## src/rtl/mbist_pkg.sv

```systemverilog
// Shared types and the March C- element table for the SRAM BIST controller.
package mbist_pkg;

  typedef enum logic [3:0] {
    ST_IDLE,
    ST_M0,
    ST_M1,
    ST_M2,
    ST_M3,
    ST_M4,
    ST_M5,
    ST_DRAIN,
    ST_DONE
  } mbist_state_t;

  // Backgrounds are single bits replicated across the data word.
  localparam logic D0 = 1'b0;
  localparam logic D1 = 1'b1;

  localparam logic PH_RD = 1'b0;
  localparam logic PH_WR = 1'b1;

  typedef struct packed {
    logic down;
    logic rd_bg;
    logic wr_bg;
    logic has_rd;
    logic has_wr;
  } march_elem_t;

  localparam int unsigned NUM_ELEM = 6;

  localparam march_elem_t MARCH_TBL [NUM_ELEM] = '{
    '{down: 1'b0, rd_bg: D0, wr_bg: D0, has_rd: 1'b0, has_wr: 1'b1},  // M0 up(w0)
    '{down: 1'b0, rd_bg: D0, wr_bg: D1, has_rd: 1'b1, has_wr: 1'b1},  // M1 up(r0,w1)
    '{down: 1'b0, rd_bg: D1, wr_bg: D0, has_rd: 1'b1, has_wr: 1'b1},  // M2 up(r1,w0)
    '{down: 1'b1, rd_bg: D0, wr_bg: D1, has_rd: 1'b1, has_wr: 1'b1},  // M3 down(r0,w1)
    '{down: 1'b1, rd_bg: D1, wr_bg: D0, has_rd: 1'b1, has_wr: 1'b1},  // M4 down(r1,w0)
    '{down: 1'b0, rd_bg: D0, wr_bg: D0, has_rd: 1'b1, has_wr: 1'b0}   // M5 up(r0)
  };

  // Non-march states map to an all-zero descriptor: no access, ascending.
  function automatic march_elem_t elem_of(mbist_state_t s);
    case (s)
      ST_M0:   elem_of = MARCH_TBL[0];
      ST_M1:   elem_of = MARCH_TBL[1];
      ST_M2:   elem_of = MARCH_TBL[2];
      ST_M3:   elem_of = MARCH_TBL[3];
      ST_M4:   elem_of = MARCH_TBL[4];
      ST_M5:   elem_of = MARCH_TBL[5];
      default: elem_of = '0;
    endcase
  endfunction

  function automatic mbist_state_t next_elem_state(mbist_state_t s);
    case (s)
      ST_M0:   next_elem_state = ST_M1;
      ST_M1:   next_elem_state = ST_M2;
      ST_M2:   next_elem_state = ST_M3;
      ST_M3:   next_elem_state = ST_M4;
      ST_M4:   next_elem_state = ST_M5;
      ST_M5:   next_elem_state = ST_DRAIN;
      default: next_elem_state = ST_IDLE;
    endcase
  endfunction

endpackage

```

## src/rtl/mbist_addr_gen.sv

```systemverilog
// Loadable up/down address counter with a terminal-count flag for one march element.
module mbist_addr_gen
  import mbist_pkg::*;
#(
  parameter int unsigned ADDR_W = 8
) (
  input  logic              clk,
  input  logic              rst_n,
  input  logic              load_i,
  input  logic [ADDR_W-1:0] load_val_i,
  input  logic              step_i,
  input  logic              down_i,
  output logic [ADDR_W-1:0] addr_o,
  output logic              tc_c_o
);

  logic [ADDR_W-1:0] addr_q;
  logic [ADDR_W-1:0] addr_d;

  always_comb begin
    addr_d = addr_q;
    if (load_i) begin
      addr_d = load_val_i;
    end else if (step_i) begin
      addr_d = down_i ? (addr_q - ADDR_W'(1)) : (addr_q + ADDR_W'(1));
    end
  end

  always_ff @(posedge clk or negedge rst_n) begin
    if (!rst_n) begin
      addr_q <= '0;
    end else begin
      addr_q <= addr_d;
    end
  end

  assign addr_o = addr_q;
  // Terminal address depends on the direction of the element currently running.
  assign tc_c_o = down_i ? (addr_q == '0) : (addr_q == '1);

endmodule

```

## src/rtl/mbist_march_ctrl.sv

```systemverilog
// March C- BIST controller for a single-port SRAM with one-cycle read latency.
// Define MBIST_STOP_ON_FAIL_EN to end the run on the first mismatch.
module mbist_march_ctrl
  import mbist_pkg::*;
#(
  parameter int unsigned ADDR_W = 8,
  parameter int unsigned DATA_W = 8
) (
  input  logic              clk,
  input  logic              rst_n,
  input  logic              start,
  output logic [ADDR_W-1:0] ramaddr,
  output logic [DATA_W-1:0] ramin,
  output logic              we,
  input  logic [DATA_W-1:0] ramout,
  output logic              busy,
  output logic              done,
  output logic              fail,
  output logic [ADDR_W-1:0] fail_addr,
  output logic [DATA_W-1:0] fail_data,
  output logic [7:0]        err_cnt
);

  localparam int unsigned ERR_W = 8;

  mbist_state_t state_q, state_d;
  logic phase_q, phase_d;
  logic busy_q, busy_d;
  logic done_q, done_d;
  logic fail_q, fail_d;
  logic [ADDR_W-1:0] fail_addr_q, fail_addr_d;
  logic [DATA_W-1:0] fail_data_q, fail_data_d;
  logic [ERR_W-1:0]  err_q, err_d;
  logic we_q, we_d;
  logic [DATA_W-1:0] ramin_q, ramin_d;

  // Attributes of the access presented this cycle, registered with it.
  logic rd_q, rd_d;
  logic rd_bg_q, rd_bg_d;
  logic last_q, last_d;
  logic down_q, down_d;

  logic              cmp_vld_q, cmp_vld_d;
  logic [ADDR_W-1:0] cmp_addr_q, cmp_addr_d;
  logic [DATA_W-1:0] cmp_exp_q, cmp_exp_d;

  logic              ag_load;
  logic [ADDR_W-1:0] ag_load_val;
  logic              ag_step;
  logic [ADDR_W-1:0] ag_addr;
  logic              ag_tc;

  logic        mismatch;
  march_elem_t nxt_elem;

  mbist_addr_gen #(
    .ADDR_W (ADDR_W)
  ) u_addr_gen (
    .clk        (clk),
    .rst_n      (rst_n),
    .load_i     (ag_load),
    .load_val_i (ag_load_val),
    .step_i     (ag_step),
    .down_i     (down_q),
    .addr_o     (ag_addr),
    .tc_c_o     (ag_tc)
  );

  always_comb begin
    state_d     = state_q;
    phase_d     = phase_q;
    done_d      = done_q;
    fail_d      = fail_q;
    fail_addr_d = fail_addr_q;
    fail_data_d = fail_data_q;
    err_d       = err_q;
    ag_load     = 1'b0;
    ag_load_val = '0;
    ag_step     = 1'b0;
    cmp_vld_d   = rd_q;
    cmp_addr_d  = ag_addr;
    cmp_exp_d   = {DATA_W{rd_bg_q}};

    // Check the read issued last cycle against the data now on ramout.
    mismatch = cmp_vld_q && (ramout != cmp_exp_q);
    if (mismatch) begin
      if (!fail_q) begin
        fail_d      = 1'b1;
        fail_addr_d = cmp_addr_q;
        fail_data_d = ramout;
      end
      if (err_q != '1) begin
        err_d = err_q + ERR_W'(1);
      end
    end

    case (state_q)
      ST_IDLE, ST_DONE: begin
        if (start) begin
          state_d     = ST_M0;
          phase_d     = PH_RD;
          ag_load     = 1'b1;
          done_d      = 1'b0;
          fail_d      = 1'b0;
          fail_addr_d = '0;
          fail_data_d = '0;
          err_d       = '0;
        end
      end
      ST_DRAIN: begin
        state_d = ST_DONE;
        done_d  = 1'b1;
      end
      default: begin
        if (last_q) begin
          phase_d = PH_RD;
          if (ag_tc) begin
            state_d = next_elem_state(state_q);
            ag_load = 1'b1;
          end else begin
            ag_step = 1'b1;
          end
        end else begin
          phase_d = PH_WR;
        end
      end
    endcase

`ifdef MBIST_STOP_ON_FAIL_EN
    if (mismatch) begin
      state_d   = ST_DONE;
      phase_d   = PH_RD;
      done_d    = 1'b1;
      ag_load   = 1'b1;
      ag_step   = 1'b0;
      cmp_vld_d = 1'b0;
    end
`endif

    // Decode the access for the next cycle from the state being entered.
    nxt_elem    = elem_of(state_d);
    ag_load_val = {ADDR_W{nxt_elem.down}};
    rd_d        = nxt_elem.has_rd && (!nxt_elem.has_wr || (phase_d == PH_RD));
    we_d        = nxt_elem.has_wr && (!nxt_elem.has_rd || (phase_d == PH_WR));
    last_d      = !(nxt_elem.has_rd && nxt_elem.has_wr) || (phase_d == PH_WR);
    ramin_d     = {DATA_W{we_d & nxt_elem.wr_bg}};
    rd_bg_d     = nxt_elem.rd_bg;
    down_d      = nxt_elem.down;
    busy_d      = (state_d != ST_IDLE) && (state_d != ST_DONE);
  end

  always_ff @(posedge clk or negedge rst_n) begin
    if (!rst_n) begin
      state_q     <= ST_IDLE;
      phase_q     <= PH_RD;
      busy_q      <= 1'b0;
      done_q      <= 1'b0;
      fail_q      <= 1'b0;
      fail_addr_q <= '0;
      fail_data_q <= '0;
      err_q       <= '0;
      we_q        <= 1'b0;
      ramin_q     <= '0;
      rd_q        <= 1'b0;
      rd_bg_q     <= 1'b0;
      last_q      <= 1'b0;
      down_q      <= 1'b0;
      cmp_vld_q   <= 1'b0;
      cmp_addr_q  <= '0;
      cmp_exp_q   <= '0;
    end else begin
      state_q     <= state_d;
      phase_q     <= phase_d;
      busy_q      <= busy_d;
      done_q      <= done_d;
      fail_q      <= fail_d;
      fail_addr_q <= fail_addr_d;
      fail_data_q <= fail_data_d;
      err_q       <= err_d;
      we_q        <= we_d;
      ramin_q     <= ramin_d;
      rd_q        <= rd_d;
      rd_bg_q     <= rd_bg_d;
      last_q      <= last_d;
      down_q      <= down_d;
      cmp_vld_q   <= cmp_vld_d;
      cmp_addr_q  <= cmp_addr_d;
      cmp_exp_q   <= cmp_exp_d;
    end
  end

  assign ramaddr   = ag_addr;
  assign ramin     = ramin_q;
  assign we        = we_q;
  assign busy      = busy_q;
  assign done      = done_q;
  assign fail      = fail_q;
  assign fail_addr = fail_addr_q;
  assign fail_data = fail_data_q;
  assign err_cnt   = err_q;

endmodule

```

## config.mk

```make
export PLATFORM = asap7
export DESIGN_NAME = mbist_march_ctrl
export DESIGN_NICKNAME = d
export VERILOG_FILES = /design/src/rtl/mbist_pkg.sv /design/src/rtl/mbist_addr_gen.sv /design/src/rtl/mbist_march_ctrl.sv
export SDC_FILE = /design/constraint.sdc
export NUM_CORES = 1
export LEC_CHECK = 0
export ABC_AREA = 1
export BUFFER_PORTS_ARGS = -buffer_cell BUFx4_ASAP7_75t_R
export CELL_PAD_IN_SITES_DETAIL_PLACEMENT = 0
export CELL_PAD_IN_SITES_GLOBAL_PLACEMENT = 2
export CORE_ASPECT_RATIO = 0.75
export CORE_UTILIZATION = 35
export CORNER = BC
export DETAILED_ROUTE_END_ITERATION = 10
export PLACE_DENSITY_LB_ADDON = 0.15
export SLEW_MARGIN = 30
export SYNTH_ARGS = -nofsm -noshare
export SYNTH_HDL_FRONTEND = slang
export SYNTH_SLANG_ARGS = --single-unit
```

## constraint.sdc

```tcl
# times in ps, capacitances in fF
create_clock -name clk -period 200 [get_ports clk]
set_input_delay 10 -clock clk [delete_from_list [all_inputs] [get_ports clk]]
set_output_delay 10 -clock clk [all_outputs]
set_load 5 [all_outputs]
```

[Yosys cells after proc, flatten, opt, wreduce, memory -nomap -nowiden]
Cells that the tools add are included.
Widths: inputs -> output; s select.
Operators by class
  add/subtract/negate cells: 3
  eq/ne operators: 19
  muxes and demuxes: 37
  bitwise gates (word level): 2
  reductions and logical operators: 19
Operators by type and width (count)
  $mux 8: 15
  $pmux 5 s6: 1
  $eq 4x3->1 const B: 7
  $pmux 3 s6: 1
  $add 8x1->8 const B: 2
  $eq 4x2->1 const B: 4
  $mux 1: 13
  $mux 4: 3
  $eq 4x1->1 const B: 2
  $eq 8x8->1 const B: 1
  $logic_not 8->1: 1
  $ne 8x8->1: 1
  $ne 8x8->1 const B: 1
  $pmux 4 s2: 1
  $sub 8x1->8 const B: 1
  $pmux 1 s2: 3
  $logic_and 1x1->1: 5
  $eq 4x4->1 const B: 1
  $logic_not 4->1: 1
  $ne 4x4->1 const B: 1
  $reduce_bool 2->1: 2
  $reduce_bool 4->1: 1
  $logic_not 1->1: 3
  $logic_or 1x1->1: 3
  6 further kinds: 6
Word-level totals
  bits in registers: 56
  logic and storage cells: 98

[Depth between registers and ports, before layout]
  depth after elaboration: 11
  mapped depth: 14

[Hierarchy]
A second synthesis with hierarchy kept.
Second synthesis, totals
  cell total of the unflattened synthesis: 341
  area, all modules: 48.260 µm²
Modules (own cells, without submodules)
  mbist_march_ctrl: times used 1, cells each 252, area an instance 37.033 µm²
  mbist_addr_gen: times used 1, cells each 89, area an instance 11.227 µm²

[Worst setup path after synthesis]
No wires, ideal clock.
  path kind: reg-to-reg
  start point: register u_addr_gen.addr_q[7], in the netlist u_addr_gen.addr_o[7]
  end point: register u_addr_gen.addr_q[0], in the netlist u_addr_gen.addr_o[0]
  setup time: 6.9 ps
  arrival: 226.9 ps
  required time: 193.1 ps
  path slack: -33.8 ps
  cell stages (with the launch flop): 10
  buffers on the path: 0
  cell sequence: DFFASRHQNx1 INVx2 NAND2x1 NOR3x2 OAI21x1 AOI21x1 NAND3x2 INVx6 NAND2x2 AOI22x1
RTL lines
  from (decl): RTL line mbist_addr_gen.sv:17  | logic [ADDR_W-1:0] addr_q;
  from (signal assigned): RTL line mbist_addr_gen.sv:33  | addr_q <= addr_d;

[Worst setup path in the final report]
  start point: register u_addr_gen.addr_q[0], in the netlist u_addr_gen.addr_o[0]
  end point: register rd_q, in the netlist cmp_vld_d
Between the ends
  cells in the longest elaborated chain, start to end: 10
RTL lines
  $eq 8x8->1 or $logic_not 8->1 (tied branches): RTL line mbist_addr_gen.sv:39  | assign tc_c_o = down_i ? (addr_q == '0) : (addr_q == '1);
  $mux 1 *: RTL line mbist_addr_gen.sv:39
  $mux 4 *: RTL line mbist_march_ctrl.sv:117  | if (ag_tc) begin
  $mux 4 *: RTL line mbist_march_ctrl.sv:115  | if (last_q) begin
  $pmux 4 s2 *: RTL line mbist_march_ctrl.sv:97  | case (state_q)
  $eq 4x3->1 (tied with other cells): RTL line mbist_pkg.sv:44  | case (s)
  $pmux 5 s6 *: RTL line mbist_pkg.sv:44
  $logic_not 1->1: RTL line mbist_march_ctrl.sv:143  | rd_d = nxt_elem.has_rd && (!nxt_elem.has_wr || (phase_d == PH_RD));
  $logic_or 1x1->1: RTL line mbist_march_ctrl.sv:143
  $logic_and 1x1->1 *: RTL line mbist_march_ctrl.sv:143
  named net rd_d: RTL line mbist_march_ctrl.sv:38  | logic rd_q, rd_d;
  to (signal assigned): RTL line mbist_march_ctrl.sv:182  | rd_q <= rd_d;
  to (decl): RTL line mbist_march_ctrl.sv:38
The timed path passes the listed nets; every way through them passes the cells marked *.
A chain may end at the register's enable or synchronous reset.

==> impl_metrics.ini <==
[setup_path]
end_kind = register
critical-path-top-delay-family = simple AND/OR/NAND/NOR gates
start_kind = register
reg2reg_depth = 12
crit_required_ps = 234
crit_chain = INVx2 -> NOR2x1 -> NAND3x1 -> NAND2x1 -> AOI21x1 -> AOI21x1 -> BUFx6f -> NOR2x2 -> NAND2x2 -> INVx2 -> NOR2x1 -> OAI21x1
path_buf_inv = 3
r2r_start = u_addr_gen.addr_o[0]
path_depth = 12
crit_type = register to register
arrival_ps = 266
setup.worst_path.start = u_addr_gen.addr_o[0]
path_max_fanout = 5
max_stage_delay_ps = 62
cp_slowest_cell = DFFASRHQNx1

[sta]
period_share_pct = 116.0
hold_violations = 0
worst_pin_slew_ps = 185.8
worst_slack_ps = -32.05
finClkSkew_ps = 3.332
rsz0062_at_grt = yes
slew_violations = 0
max_slew_margin_pct = 41.94
setup_violations = 16
clock.fmax_mhz = 4309
layout_min_cycle_time_ps = 232.0

[floorplanning]
row_count = 38
die_x_um = 15.84
die_h_um = 12.38
initial_core_util_pct = 35.60
core_area_um2 = 141.3
dieArea_um2 = 196.2
num_io_pins = 55

[final_layout]
drive_gt1_share_pct = 46.98
fin_cells = 623
insertedDiodeCount = 0
fin_util_pct = 48.84
area_delta_synth_final_pct = 37.19
layout.nets = 558
n_fill_cell = 747

[cts]
clockBufferDepth = 2
cts.htree.levels = 2
cts_buffers = 5
clkTransAtPathRegs_ps = 24
insertion_delay_ps = 47
cts_sinks = 56
cts-root-buf = BUFx4
cts_tree = done

[logic_synthesis]
yosysWarnings = 1
synth-async-reset-ratio_pct = 100.0
synth-seq-cells = 56
synth_area_leaders = DFFASRHQNx1 (42%), OA21x2 (5.9%), AOI21x1 (5.8%)
syn_avg_cell_area_um2 = 0.1433
synth.top_cell.area_share_pct = 42.20
ys_types = 39
synth_flop_cell = DFFASRHQNx1
synth_top_cell_by_area = DFFASRHQNx1
synth_area_um2 = 50.30
yosysSeqAreaShare_pct = 42.20
netlist_instances = 351

[route]
drt-total-wl_um = 997
vias = 3584
wl_per_cell_um = 1.600
vias_per_cell = 5.753
drc = 0
firstDrtPassIters = 4
drtIter0Drc = 55
ant_nets = 0

[status]
violations = negative setup slack
status = complete, but fails checks

[worst_hold_path]
min_from = start
holdPathStages = 4
min_path_type = input port to register

[power_and_ir_drop]
p_sw_share_pct = 42.94
powerDensity_nw_per_um2 = 27710
p_leak_nw = 41.12
ir_drop_uv = 7508
clkPwrFrac_pct = 12.1
pwr-share-seq_pct = 25.7
comb_power_share_pct = 62.3
p_int_mw = 1.091
switchingPower_uw = 820.9

[flow_run]
maxCapViolations = 0

[global_route]
m4_usage_pct = 2.148
grt_pass1_wl_mm = 1.627
grt_most_used_layer = M2
use_m2_pct = 17.01
grt_max_degree = 57
grt_pass1_vias = 3351
grt-ovfl-total = 0
grt.total_usage_pct = 6.537
gr-usage-m3_pct = 11.41

[placement]
port_buffers = 54
placed_cells = 588
gp_congestion = 0.5388
dp_hpwl_um = 782.3
## what timing repair did
action                     4_1_cts  5_1_grt
pin swaps                        1       12
resized for setup                0        9
setup buffers                    4        5
setup endpoints to repair       16       34
hold endpoints to repair        64        0
hold buffers                    18        0
## worst paths after layout
path | endpoint | slack [ps]
worst max-delay path | cmp_vld_d | -32
worst min-delay path | err_cnt[7] | 3
worst max register to register | cmp_vld_d | -32
worst min register to register | cmp_exp_q[0] | 33
max in group asynchronous | err_cnt[3] | 138
min in group asynchronous | u_addr_gen.addr_o[5] | 26
## worst register-to-register path, stage delays in order (launching register included)
cell         delay (ps)
DFFASRHQNx1          62
INVx2                21
NOR2x1               17
NAND3x1              18
NAND2x1              13
AOI21x1              12
AOI21x1              15
BUFx6f               18
NOR2x2                8
NAND2x2               9
INVx2                 9
NOR2x1               10
OAI21x1               9
## registers in the layout, indices dropped and copies added (netlist names), 4 cells and up
name               cells
err_cnt                8
fail_addr              8
fail_data              8
state_q                4
u_addr_gen.addr_o      8
cmp_addr_q             8
## synth_stat cells (5+ instances only)
library cell   n
XOR2x2         9
AOI22x1        6
NAND3x1        9
AND2x2        10
OA21x2        29
DFFASRHQNx1   56
AOI21x1       25
NAND2x2        8
AO21x1        15
BUFx2         11
NOR3x1         5
INVx2          5
AND3x1         6
NAND2x1       17
INVx1         63
BUFx6f         7
NOR2x1        20
OAI21x1       14
NOR2x2         5
## cell families after synthesis
| family | after synthesis | share of synthesized area (%) |
|---|---|---|
| adders and majority gates | 1 | 0.4058 |
| DFF | 56 | 42.20 |
| xor gates and xnor gates | 10 | 3.188 |
| and+or+nand+nor | 93 | 21.54 |
| other | 1 | 0.08696 |
| AOI/OAI and AO/OA | 95 | 20.78 |
| buffers and inverters | 95 | 11.80 |
## cells in the final DEF (no fill, tap or decap), types with 12 or more instances in the layout
master / n
AO21x1: 14
AOI21x1: 25
BUFx2: 18
BUFx3: 69
BUFx4: 59
BUFx6f: 12
DFFASRHQNx1: 56
INVx1: 57
NAND2x1: 16
NOR2x1: 19
OA21x2: 29
OAI21x1: 14
TIEHIx1: 56
## power by group through the flow
stage | Clock, mW | Sequential, mW | Combinational, mW
2_1_floorplan | 0 | 0.469 | 0.829
3_3_place_gp | 0 | 0.501 | 1.14
5_1_grt | 0.250 | 0.495 | 1.24
3_5_place_dp | 0 | 0.502 | 1.14
4_1_cts | 0.238 | 0.490 | 1.17
6_report | 0.231 | 0.491 | 1.19
## metal layers
metal | vias up | wire, um
M6 | 0 | 0
M4 | 39 | 79
M7 | - | 0
M3 | 150 | 427
M5 | 0 | 33
M2 | 1968 | 455
M1 | 1427 | -
## metrics by stage
step           setup WS (ps)  hold WS, ps  setup TNS, ps  area, um2  power, mW
2_1_floorplan         -25.57       -6.904         -340.5      52.88      1.297
4_1_cts               -33.74        4.496         -454.3      67.99      1.902
3_3_place_gp          -30.20        32.86         -385.1      65.27      1.640
3_5_place_dp          -34.17        32.10         -430.1      65.27      1.639
5_1_grt               -40.45        2.217         -551.5      69.01      1.987
6_report              -32.05        2.775         -405.3      69.01      1.912
## final cells by class
cell class,instances,area (um2),share of cell area (%)
clock inverter,3,0.5395,0.7817
tie,56,2.449,3.550
multi-input combinational,199,23.61,34.21
inverter,75,3.849,5.578
clock buffer,5,0.5103,0.7395
sequential,56,21.23,30.76
tap,76,2.216,3.211
timing repair buffer,153,14.61,21.17
No activity file was read; power rests on OpenSTA's default activity.
